### config.mk
export PLATFORM = asap7
export DESIGN_NAME = key_debounce
export DESIGN_NICKNAME = d
export VERILOG_FILES = /design/src/rtl/key_debounce.sv
export SDC_FILE = /design/constraint.sdc
export NUM_CORES = 1
export LEC_CHECK = 0
export BUFFER_PORTS_ARGS = -buffer_cell BUFx2_ASAP7_75t_R
export CORE_ASPECT_RATIO = 0.75
export CORE_MARGIN = 1
export CORE_UTILIZATION = 50
export CORNER = TC
export CTS_CLUSTER_SIZE = 10
export DETAILED_ROUTE_END_ITERATION = 16
export PLACE_DENSITY = 0.7
export REMOVE_ABC_BUFFERS = 1
export SLEW_MARGIN = 40
export SYNTH_ARGS = -nofsm -noshare
export SYNTH_HDL_FRONTEND = slang
export SYNTH_SLANG_ARGS = --single-unit
### constraint.sdc
# times in ps, capacitances in fF
create_clock -name clk -period 386 [get_ports clk]
set_input_delay 0 -clock clk [delete_from_list [all_inputs] [get_ports clk]]
set_output_delay 0 -clock clk [all_outputs]
set_load 2 [all_outputs]
### src/rtl/key_debounce.sv
// key_debounce: per-channel key synchroniser, bounce filter and press/release pulse generator.
// Auto-repeat on held keys is built only when KEY_DEBOUNCE_AUTOREPEAT_EN is defined.
module key_debounce #(
    parameter int width      = 2,
    parameter int active_low = 1,
    parameter int stable_cyc = 500000,
    parameter int rep_delay  = 25000000,
    parameter int rep_period = 5000000
) (
    input  logic             clk,
    input  logic             rstn,
    input  logic [width-1:0] key_raw,
    output logic [width-1:0] key_lvl,
    output logic [width-1:0] key_press,
    output logic [width-1:0] key_rel
);

    localparam int max_dr  = (stable_cyc > rep_delay) ? stable_cyc : rep_delay;
    localparam int max_cyc = (max_dr > rep_period) ? max_dr : rep_period;
    localparam int cw      = $clog2(max_cyc + 1);
    localparam logic [cw-1:0] stable_last = cw'(stable_cyc - 1);

    typedef enum logic [1:0] {REL, PRESS, HELD, RELW} state_t;

    logic [width-1:0] key_in;
    logic [width-1:0] sync1;
    logic [width-1:0] sync2;
    logic [width-1:0] accept;
    logic [width-1:0] rep_pls;
    logic [cw-1:0]    cnt       [width];
    state_t           state     [width];
    state_t           state_nxt [width];

    // Polarity normalisation so that 1 always means pressed downstream
    always_comb key_in = (active_low != 0) ? ~key_raw : key_raw;

    // Two-flop synchroniser, both stages reset to the released value
    always_ff @(posedge clk or negedge rstn) begin
        if (!rstn) begin
            sync1 <= '0;
            sync2 <= '0;
        end else begin
            sync1 <= key_in;
            sync2 <= sync1;
        end
    end

    // A new value is accepted on the edge where its mismatch run reaches stable_cyc samples
    always_comb begin
        accept = '0;
        for (int unsigned i = 0; i < width; i++)
            accept[i] = (sync2[i] != key_lvl[i]) && (cnt[i] == stable_last);
    end

    // Filter counter: any agreement restarts the count from zero
    always_ff @(posedge clk or negedge rstn) begin
        if (!rstn) begin
            for (int unsigned i = 0; i < width; i++)
                cnt[i] <= '0;
        end else begin
            for (int unsigned i = 0; i < width; i++) begin
                if ((sync2[i] == key_lvl[i]) || accept[i])
                    cnt[i] <= '0;
                else
                    cnt[i] <= cnt[i] + cw'(1);
            end
        end
    end

    // Per-channel state register
    always_ff @(posedge clk or negedge rstn) begin
        if (!rstn) begin
            for (int unsigned i = 0; i < width; i++)
                state[i] <= REL;
        end else begin
            for (int unsigned i = 0; i < width; i++)
                state[i] <= state_nxt[i];
        end
    end

    // Next-state logic: PRESS and RELW are single-cycle edge states
    always_comb begin
        for (int unsigned i = 0; i < width; i++) begin
            state_nxt[i] = state[i];
            case (state[i])
                REL:     if (accept[i]) state_nxt[i] = PRESS;
                PRESS:   state_nxt[i] = HELD;
                HELD:    if (accept[i]) state_nxt[i] = RELW;
                RELW:    state_nxt[i] = REL;
                default: state_nxt[i] = REL;
            endcase
        end
    end

    // Outputs decoded from registered state only
    always_comb begin
        key_lvl   = '0;
        key_press = '0;
        key_rel   = '0;
        for (int unsigned i = 0; i < width; i++) begin
            key_lvl[i]   = (state[i] == PRESS) || (state[i] == HELD);
            key_press[i] = (state[i] == PRESS) || rep_pls[i];
            key_rel[i]   = (state[i] == RELW);
        end
    end

`ifdef KEY_DEBOUNCE_AUTOREPEAT_EN
    localparam logic [cw-1:0] delay_last  = cw'(rep_delay - 1);
    localparam logic [cw-1:0] period_last = cw'(rep_period - 1);

    logic [cw-1:0]    rep_cnt [width];
    logic [width-1:0] rep_armed;

    // rep_cnt counts cycles since the last press pulse; the repeat pulse is registered one
    // cycle ahead from state_nxt so it lands exactly rep_delay/rep_period after the previous one
    always_ff @(posedge clk or negedge rstn) begin
        if (!rstn) begin
            for (int unsigned i = 0; i < width; i++)
                rep_cnt[i] <= '0;
            rep_armed <= '0;
            rep_pls   <= '0;
        end else begin
            for (int unsigned i = 0; i < width; i++) begin
                if (state_nxt[i] != HELD) begin
                    rep_cnt[i]   <= '0;
                    rep_armed[i] <= 1'b0;
                    rep_pls[i]   <= 1'b0;
                end else if (rep_cnt[i] == (rep_armed[i] ? period_last : delay_last)) begin
                    rep_cnt[i]   <= '0;
                    rep_armed[i] <= 1'b1;
                    rep_pls[i]   <= 1'b1;
                end else begin
                    rep_cnt[i]   <= rep_cnt[i] + cw'(1);
                    rep_pls[i]   <= 1'b0;
                end
            end
        end
    end
`else
    // No auto-repeat: press fires once per accepted press
    always_comb rep_pls = '0;
`endif

endmodule

==> results of run 1 <==
-- sequential cells by signal (all words and copies together), names as in the netlist --
register  cells
sync2         2
cnt          50
sync1         2
state         4
-- worst reg2reg max path: stages, from the launching register on --
cell	delay (ps)
DFFASRHQNx1	80
OR5x1	62
OR4x1	71
OR4x1	60
XOR2x2	38
AND2x2	19
-- cells by family (layout without fill, tap and decap cells) --
group	after synthesis	in the layout	share of synthesized area, %
AOI/OAI and AO/OA	19	19	5.30
xor gates and xnor gates	17	17	6.60
buffers and inverters	23	53	3.32
DFF	58	58	53.2
other	1	58	0.106
and+or+nand+nor	141	141	31.4
-- cells in the mapped netlist --
cell and count:
OR5x1 6, BUFx2 8, NAND2x1 23, AND4x1 8
INVx1 12, XNOR2x2 5, NOR2x1 9, AND3x2 1
AND3x1 34, XOR2x2 12, OA211x2 4, AO21x1 1
OR4x1 15, AND2x4 1, AND5x1 2, TIEHIx1 1
OAI21x1 13, BUFx3 3, AOI21x1 1, AND2x2 15
OR2x2 10, OR3x1 17, DFFASRHQNx1 58
-- per-layer routing --
layer | up-vias | part of all wire [%] | global-route usage, %
M1 | 1007 | - | -
M5 | 0 | 2.2 | 2.36
M6 | 0 | 0 | 0
M4 | 17 | 8.5 | 2.21
M7 | - | 0 | 0
M3 | 112 | 45 | 11.4
M2 | 1504 | 45 | 18.6
-- path summary, 6_finish.rpt --
path,end,slack (ps),depth (start not counted)
worst max-delay path,cnt[46]$_DFF_PN0_,41,5
worst min-delay path,cnt[11]$_DFF_PN0_,4,4
worst max register to register,cnt[46]$_DFF_PN0_,41,5
worst min register to register,sync2[0]$_DFF_PN0_,40,1
max in group asynchronous,cnt[0]$_DFF_PN0_,333,4
min in group clk,sync1[1]$_DFF_PN0_,18,7
-- stage by stage --
step / worst slack [ps] / cells / area (um2) / hold WS [ps]
final: 41.1 / 402 / 48.3 / 3.66
after global routing: 34.1 / 402 / 48.3 / 9.04
after CTS: 43.9 / 401 / 48.2 / 14.1
after detailed placement: 50.5 / 373 / 45.5 / 9.45
after global placement: 55.8 / 373 / 45.5 / 9.21
after floorplan: 49.7 / 305 / 42.9 / -21.2
-- power groups by stage --
stage	Clock [mW]	Sequential, mW	Combinational (mW)
2_1_floorplan	0	0.108	0.0105
3_3_place_gp	0	0.108	0.0156
3_5_place_dp	0	0.108	0.0157
4_1_cts	0.145	0.105	0.0177
5_1_grt	0.150	0.105	0.0194
6_report	0.143	0.105	0.0181
-- cell type report --
class / count / share of cell area, %
tie: 58 / 5.26
timing repair buffer: 25 / 3.93
sequential: 58 / 45.6
inverter: 12 / 1.09
clock inverter: 2 / 0.302
tap: 56 / 3.38
clock buffer: 14 / 3.41
multi-input combinational: 177 / 37.1
-- timing repair --
action	CTS	global route
endpoints found under the hold margin	60	18
hold buffers	12	1
gates resized for setup	0	0
==> run summary, run 1 <==
status -> finished, final reports clean
TritonCTS buffer count -> 9
synth-to-layout area growth -> 16.9%
Least-Margin Pin Slew -> 179 ps
commonest cells after routing, fill and taps aside -> DFFASRHQNx1, TIEHIx1, AND3x1
final core occ -> 61.3%
final wirelength -> 646 um
Synth cell types -> 23
Site Rows -> 28
top cells by area, synth -> DFFASRHQNx1, AND3x1, NAND2x1
first-pass GRT wire length -> 1.09 mm
Clk pin slew, worst setup/hold paths -> 30 ps
Initial Utilization -> 52.4%
M3 WL -> 288 um
flip-flop and latch area -> 22.0 um2
diodes inserted -> 0
Via Count -> 2640
area taken by multi-input logic gates -> 17.9 um2
PwrDens -> 5510 nW/um2
synth warn -> 1
sequential share of power -> 39.4%
Worst Path Arrival -> 389 ps
switching power -> 0.0802 mW
total internal power -> 0.186 mW
share of layout cells above drive strength 1 -> 25.7%
post-route ant nets -> 0
drt first pass iters -> 4
critical path fanouts, max -> 10
die extent in y -> 9.87 um
Synth top area share -> 53.2%
Lkg Pwr -> 32.8 nW
min-delay worst type -> input port to asynchronous set/reset pin
WS Path Type -> register to register
Sw Ratio -> 30.2%
Max Clk Rate -> 2.90 GHz
GR Overflow Total -> 0
Most Frequent Cell on Critical Path -> OR4x1
Period Utilization, post-route -> 89.3%
critical path cell sequence -> OR5x1, OR4x1, OR4x1, XOR2x2, AND2x2
WL M4 -> 55 um
H-tree depth -> 3
leading area contributor after synthesis -> DFFASRHQNx1
crit-path leading delay family -> simple AND/OR/NAND/NOR gates
WL/cell -> 1.61 um
RSZ-0062 raised after global routing -> false
pin count of the biggest net entering global routing -> 59
routed vias/inst -> 6.57
worst rel slew slack -> 44.0%
Cells after Synth -> 259
M2 wire length -> 288 um
CTS sink cnt -> 58
setup violators final -> 0
Port Buffers -> 9
Die Width -> 12.5 um
Crit. Startpoint -> cnt[25]$_DFF_PN0_
# IOs -> 10
Comb power frac -> 6.8%
Buf/Inv on CP -> 0
Hold Vio Cnt, Final -> 0
later-pin clock latency in the skew report -> 62 ps
Slew Viols, Final -> 0
Placer Congestion -> 0.578
setup TNS -> 0 ps
post-CTS setup buffers -> 0
DIE AREA -> 123 um2
CP max-delay cell -> DFFASRHQNx1
vias in the first global route -> 2317
peak per-stage delay on the critical path -> 80 ps
Total GRT Usage -> 6.92%
DR iter-0 viols -> 50
mapped cell area -> 41.3 um2
Worst Setup Start Kind -> register
Worst Skew -> 6.45 ps
FF-to-FF Start -> cnt[25]$_DFF_PN0_
flops & latches, synth -> 58
Clock power frac -> 53.8%
CTS tree -> done
Core Footprint -> 78.8 um2
CTS Root Cell -> BUFx2
Peak VDD IR -> 2.19 mV
nets -> 345
DRC -> 0
Crit. End Element -> register
max_cap viols -> 0
WP data required -> 431 ps
post-layout total power -> 0.266 mW
min Tclk post-route -> 345 ps
hpwl dp -> 449 um
CTS max path bufs -> 2
synthesized area per cell -> 0.159 um2
# fillers -> 426
sequential share of the synthesized area -> 53.2%
Power figures use the tool's default switching activity.
==> run 2, diff against run 1 <==
--- a/config.mk
+++ b/config.mk
@@ -13,8 +13,8 @@
 export CTS_CLUSTER_SIZE = 10
 export DETAILED_ROUTE_END_ITERATION = 16
 export PLACE_DENSITY = 0.7
-export REMOVE_ABC_BUFFERS = 1
 export SLEW_MARGIN = 40
 export SYNTH_ARGS = -nofsm -noshare
 export SYNTH_HDL_FRONTEND = slang
 export SYNTH_SLANG_ARGS = --single-unit
+export TNS_END_PERCENT = 1
==> run summary, run 2 (synthesis gave the netlist of run 1 again) <==
worst rel slew slack -> 47.2% (was 44.0%)
Placer Congestion -> 0.554 (was 0.578)
DRC -> 0 (unchanged)
synth-to-layout area growth -> 16.6% (was 16.9%)
Place WS -> 32.3 ps (was 50.5 ps)
# fillers -> 436 (was 426)
die extent in y -> 9.87 um (unchanged)
Port Buffers -> 9 (unchanged)
critical path cell sequence -> OR5x1, OR4x1, OR4x1, XOR2x2, AND2x2 (unchanged)
DIE AREA -> 123 um2 (unchanged)
status -> finished, final reports clean (unchanged)
Die Width -> 12.5 um (unchanged)
Most Frequent Cell on Critical Path -> OR4x1 (unchanged)
drt first pass iters -> 3 (was 4)
critical path fanouts, max -> 10 (unchanged)
Site Rows -> 28 (unchanged)
CP max-delay cell -> DFFASRHQNx1 (unchanged)
DR iter-0 viols -> 76 (was 50)
max reg flops -> 50 (unchanged)
RSZ-0062 raised after global routing -> false (unchanged)
post-layout total power -> 0.265 mW (was 0.266 mW)
Buf/Inv on CP -> 0 (unchanged)
reg-to-reg setup timing slack -> 24 ps (was 41 ps)
Lkg Pwr -> 32.5 nW (was 32.8 nW)
final core occ -> 61.1% (was 61.3%)
peak per-stage delay on the critical path -> 79 ps (was 80 ps)
Peak VDD IR -> 2.19 mV (about the same)
design area -> 48.2 um2 (was 48.3 um2)
worst setup margin -> 24.1 ps (was 41.1 ps)
diodes inserted -> 0 (unchanged)
WS Path Type -> register to register (unchanged)
GR Overflow Total -> 0 (unchanged)
max_cap viols -> 0 (unchanged)
H-tree depth -> 3 (unchanged)
r2r endpoint -> cnt[46]$_DFF_PN0_ (unchanged)
pin count of the biggest net entering global routing -> 59 (unchanged)
Clk pin slew, worst setup/hold paths -> 31 ps (was 30 ps)
Largest regs -> cnt: 50 flops, state: 4 flops (unchanged)
CTS sink cnt -> 58 (unchanged)
CTS tree -> done (unchanged)
Via Count -> 2666 (was 2640)
Max Clk Rate -> 2.76 GHz (was 2.90 GHz)
Least-Margin Pin Slew -> 169 ps (was 179 ps)
WL/cell -> 1.61 um (about the same)
final non-filler cell total -> 401 (was 402)
placed cells -> 372 (was 373)
Worst Path Arrival -> 406 ps (was 389 ps)
setup violators final -> 0 (unchanged)
Total GRT Usage -> 6.95% (was 6.92%)
Worst Skew -> 5.97 ps (was 6.45 ps)
PwrDens -> 5510 nW/um2 (about the same)
Core Footprint -> 78.8 um2 (unchanged)
CTS max path bufs -> 2 (unchanged)
Crit. End Element -> register (unchanged)
share of layout cells above drive strength 1 -> 25.5% (was 25.7%)
Min Hold Slack -> 6.92 ps (was 3.66 ps)
# IOs -> 10 (unchanged)
min Tclk post-route -> 362 ps (was 345 ps)
final wirelength -> 644 um (was 646 um)
WP data required -> 430 ps (was 431 ps)
crit-path leading delay family -> simple AND/OR/NAND/NOR gates (unchanged)
post-route ant nets -> 0 (unchanged)
CTS Root Cell -> BUFx2 (unchanged)
hpwl dp -> 444 um (was 449 um)
Worst Setup Start Kind -> register (unchanged)
FF-to-FF Start -> cnt[25]$_DFF_PN0_ (unchanged)
TritonCTS buffer count -> 9 (unchanged)
DP Area -> 45.4 um2 (was 45.5 um2)
vias in the first global route -> 2347 (was 2317)
Biggest register -> cnt (unchanged)
worst r2r path cells -> 5 (unchanged)
later-pin clock latency in the skew report -> 63 ps (was 62 ps)
Period Utilization, post-route -> 93.8% (was 89.3%)
routed vias/inst -> 6.65 (was 6.57)
min-delay worst type -> input port to asynchronous set/reset pin (unchanged)
setup TNS -> 0 ps (unchanged)
Slew Viols, Final -> 0 (unchanged)
commonest cells after routing, fill and taps aside -> DFFASRHQNx1, TIEHIx1, AND3x1 (unchanged)
nets -> 344 (was 345)
first-pass GRT wire length -> 1.10 mm (was 1.09 mm)
Hold Vio Cnt, Final -> 0 (unchanged)
Initial Utilization -> 52.4% (unchanged)
[run 2: worst max-delay path by stage]
stage,from,end,slack [ps],cells past startpoint
finish,cnt[25]$_DFF_PN0_,cnt[46]$_DFF_PN0_,24,5
global route,cnt[25]$_DFF_PN0_,cnt[46]$_DFF_PN0_,16,5
CTS,cnt[25]$_DFF_PN0_,cnt[46]$_DFF_PN0_,26,5
detailed placement,cnt[25]$_DFF_PN0_,cnt[46]$_DFF_PN0_,32,5
global placement,cnt[25]$_DFF_PN0_,cnt[46]$_DFF_PN0_,39,5
floorplan,cnt[25]$_DFF_PN0_,cnt[46]$_DFF_PN0_,56,7
[run 2: area by class of cell]
type	instances	area [um2]	share of cell area [%]
clock inverter	2	0.160	0.333
tap	56	1.63	3.39
tie	58	2.54	5.27
clock buffer	14	1.62	3.36
inverter	12	0.525	1.09
sequential	58	22.0	45.7
timing repair buffer	24	1.81	3.75
multi-input combinational	177	17.9	37.1
[run 2: what timing repair did]
item / in CTS / in global routing
hold buffers: 11 / 2
setup buffers: 0 / 0
gates resized for setup: 0 / 0
endpoints found under the setup margin: 0 / 0
endpoints found under the hold margin: 60 / 54
[run 2: layer usage]
| layer | vias up | global-route usage (%) | wire length [um] |
|---|---|---|---|
| M1 | 1005 | - | - |
| M2 | 1551 | 18.6 | 284 |
| M3 | 99 | 11.2 | 293 |
| M4 | 11 | 3.23 | 56 |
| M5 | 0 | 1.69 | 8 |
| M6 | 0 | 0 | 0 |
| M7 | - | 0 | 0 |
[run 2: worst min-delay path: cells and delay by family]
kind	cells	cell delay, ps
buffers and inverters	4	112
[run 2: where the power goes]
group	switching (mW)	total (mW)	internal (mW)	leakage [nW]
Clock	0.0672	0.142	0.0750	2.19
Combinational	0.0119	0.0181	0.00617	21.9
Sequential	0.00231	0.105	0.103	8.38
Total	0.0814	0.265	0.184	32.5
==> run 3, diff against run 2 <==
--- a/config.mk
+++ b/config.mk
@@ -8,11 +8,11 @@
 export BUFFER_PORTS_ARGS = -buffer_cell BUFx2_ASAP7_75t_R
 export CORE_ASPECT_RATIO = 0.75
 export CORE_MARGIN = 1
-export CORE_UTILIZATION = 50
+export CORE_UTILIZATION = 45
 export CORNER = TC
-export CTS_CLUSTER_SIZE = 10
+export CTS_CLUSTER_SIZE = 28
 export DETAILED_ROUTE_END_ITERATION = 16
-export PLACE_DENSITY = 0.7
+export PLACE_DENSITY = 0.64
 export SLEW_MARGIN = 40
 export SYNTH_ARGS = -nofsm -noshare
 export SYNTH_HDL_FRONTEND = slang
==> run summary, run 3 (synthesis gave the netlist of run 1 again) <==
reg-to-reg setup timing slack -> 29 ps (was 24 ps)
WL/cell -> 1.60 um (was 1.61 um)
post-route ant nets -> 0 (unchanged)
Initial Utilization -> 46.3% (was 52.4%)
Port Buffers -> 9 (unchanged)
Worst Skew -> 4.55 ps (was 5.97 ps)
PwrDens -> 5470 nW/um2 (was 5510 nW/um2)
final non-filler cell total -> 402 (was 401)
Worst Path Arrival -> 401 ps (was 406 ps)
Lkg Pwr -> 32.4 nW (was 32.5 nW)
hpwl dp -> 436 um (was 444 um)
# IOs -> 10 (unchanged)
Hold Vio Cnt, Final -> 0 (unchanged)
later-pin clock latency in the skew report -> 61 ps (was 63 ps)
synth-to-layout area growth -> 16.6% (about the same)
Total GRT Usage -> 6.23% (was 6.95%)
diodes inserted -> 0 (unchanged)
critical path cell sequence -> OR5x1, OR4x1, OR4x1, XOR2x2, AND2x2 (unchanged)
cts-stage hold buffer count -> 10 (was 11)
worst rel slew slack -> 43.9% (was 47.2%)
worst r2r path cells -> 5 (unchanged)
# fillers -> 483 (was 436)
H-tree depth -> 3 (unchanged)
WS Path Type -> register to register (unchanged)
max_cap viols -> 0 (unchanged)
Site Rows -> 30 (was 28)
worst setup margin -> 29.0 ps (was 24.1 ps)
Crit. End Element -> register (unchanged)
Slew Viols, Final -> 0 (unchanged)
first-pass GRT wire length -> 1.07 mm (was 1.10 mm)
Via Count -> 2605 (was 2666)
CTS tree -> done (unchanged)
setup TNS -> 0 ps (unchanged)
CTS max path bufs -> 2 (unchanged)
share of layout cells above drive strength 1 -> 24.9% (was 25.5%)
r2r endpoint -> cnt[46]$_DFF_PN0_ (unchanged)
Hold Path Sink -> sync1[1]$_DFF_PN0_
total internal power -> 0.187 mW (was 0.184 mW)
routed vias/inst -> 6.48 (was 6.65)
nets -> 342 (was 344)
WHS Path Cells -> 6
switching power -> 0.0761 mW (was 0.0814 mW)
placed cells -> 376 (was 372)
Max Clk Rate -> 2.80 GHz (was 2.76 GHz)
Largest regs -> cnt: 50 flops, state: 4 flops (unchanged)
Biggest register -> cnt (unchanged)
CP max-delay cell -> DFFASRHQNx1 (unchanged)
setup violators final -> 0 (unchanged)
Core Footprint -> 89.2 um2 (was 78.8 um2)
GR Overflow Total -> 0 (unchanged)
pin count of the biggest net entering global routing -> 59 (unchanged)
post-CTS setup buffers -> 0 (unchanged)
peak per-stage delay on the critical path -> 76 ps (was 79 ps)
CTS sink cnt -> 58 (unchanged)
Place WS -> 33.5 ps (was 32.3 ps)
DIE AREA -> 134 um2 (was 123 um2)
CTS Root Cell -> BUFx4 (was BUFx2)
Least-Margin Pin Slew -> 179 ps (was 169 ps)
critical path fanouts, max -> 10 (unchanged)
Sw Ratio -> 28.9% (was 30.7%)
max reg flops -> 50 (unchanged)
TritonCTS buffer count -> 9 (unchanged)
Comb power frac -> 6.8% (about the same)
Worst Setup Start Kind -> register (unchanged)
vias in the first global route -> 2396 (was 2347)
min Tclk post-route -> 357 ps (was 362 ps)
Clk pin slew, worst setup/hold paths -> 20 ps (was 31 ps)
Die Width -> 13.1 um (was 12.5 um)
WP data required -> 430 ps (about the same)
DRC -> 0 (unchanged)
post-layout total power -> 0.263 mW (was 0.265 mW)
DR iter-0 viols -> 136 (was 76)
drt first pass iters -> 4 (was 3)
commonest cells after routing, fill and taps aside -> DFFASRHQNx1, TIEHIx1, AND3x1 (unchanged)
final wirelength -> 642 um (was 644 um)
min-delay worst type -> input port to register (was input port to asynchronous set/reset pin)
HP Start -> key_raw[1]
die extent in y -> 10.3 um (was 9.87 um)
sequential share of power -> 40.0% (was 39.5%)
RSZ-0062 raised after global routing -> false (unchanged)
Most Frequent Cell on Critical Path -> OR4x1 (unchanged)
Clock power frac -> 53.2% (was 53.6%)
FF-to-FF Start -> cnt[25]$_DFF_PN0_ (unchanged)
Placer Congestion -> 0.553 (was 0.554)
Peak VDD IR -> 1.87 mV (was 2.19 mV)
post-CTS sizing -> 0 (unchanged)
status -> finished, final reports clean (unchanged)
Period Utilization, post-route -> 92.5% (was 93.8%)
==> run 3: worst max-delay path, delay by kind of cell, from the launching register on <==
kind / cells / cell delay [ps]
and+or+nand+nor: 4 / 224
DFF: 1 / 76
xor gates and xnor gates: 1 / 38
==> run 3: area by class of cell <==
cell class / count / area [um2] / share of cell area, %
Clock buffer: 14 / 1.65 / 3.42
Clock inverter: 1 / 0.0729 / 0.151
Inverter: 12 / 0.525 / 1.09
Multi-Input combinational cell: 177 / 17.9 / 37.2
Sequential cell: 58 / 22.0 / 45.7
Tap cell: 60 / 1.75 / 3.64
Tie cell: 58 / 2.54 / 5.27
Timing Repair Buffer: 22 / 1.72 / 3.57
==> run 3: power groups by stage <==
| stage | Sequential (mW) | Combinational [mW] | Clock [mW] |
|---|---|---|---|
| 2_1_floorplan | 0.108 | 0.0111 | 0 |
| 3_3_place_gp | 0.108 | 0.0157 | 0 |
| 3_5_place_dp | 0.108 | 0.0159 | 0 |
| 4_1_cts | 0.105 | 0.0176 | 0.142 |
| 5_1_grt | 0.105 | 0.0191 | 0.149 |
| 6_report | 0.105 | 0.0178 | 0.140 |
==> run 3: worst max path at each step <==
stage | start | endpoint | slack (ps) | cells past startpoint
finish | cnt[25]$_DFF_PN0_ | cnt[46]$_DFF_PN0_ | 29 | 5
global route | cnt[25]$_DFF_PN0_ | cnt[46]$_DFF_PN0_ | 19 | 5
global placement | cnt[25]$_DFF_PN0_ | cnt[46]$_DFF_PN0_ | 38 | 5
CTS | cnt[25]$_DFF_PN0_ | cnt[46]$_DFF_PN0_ | 29 | 5
floorplan | cnt[25]$_DFF_PN0_ | cnt[46]$_DFF_PN0_ | 56 | 7
detailed placement | cnt[25]$_DFF_PN0_ | cnt[46]$_DFF_PN0_ | 33 | 5
==> run 3: per-layer routing <==
| layer | vias up | GRT usage (%) | routed length [um] |
|---|---|---|---|
| M4 | 14 | 2.93 | 50 |
| M5 | 0 | 1.70 | 11 |
| M6 | 0 | 0 | 0 |
| M3 | 101 | 10.2 | 286 |
| M2 | 1490 | 16.4 | 294 |
| M7 | - | 0 | 0 |
| M1 | 1000 | - | - |
==> run 3: per-stage QoR <==
stage	area (um2)	utilization [%]	hold WS (ps)
5_1_grt	48.1	53.9	3.68
4_1_cts	48.0	53.8	4.02
3_5_place_dp	45.6	51.1	9.54
6_report	48.1	53.9	6.44
2_1_floorplan	43.8	-	-21.2
3_3_place_gp	45.6	51.1	9.44
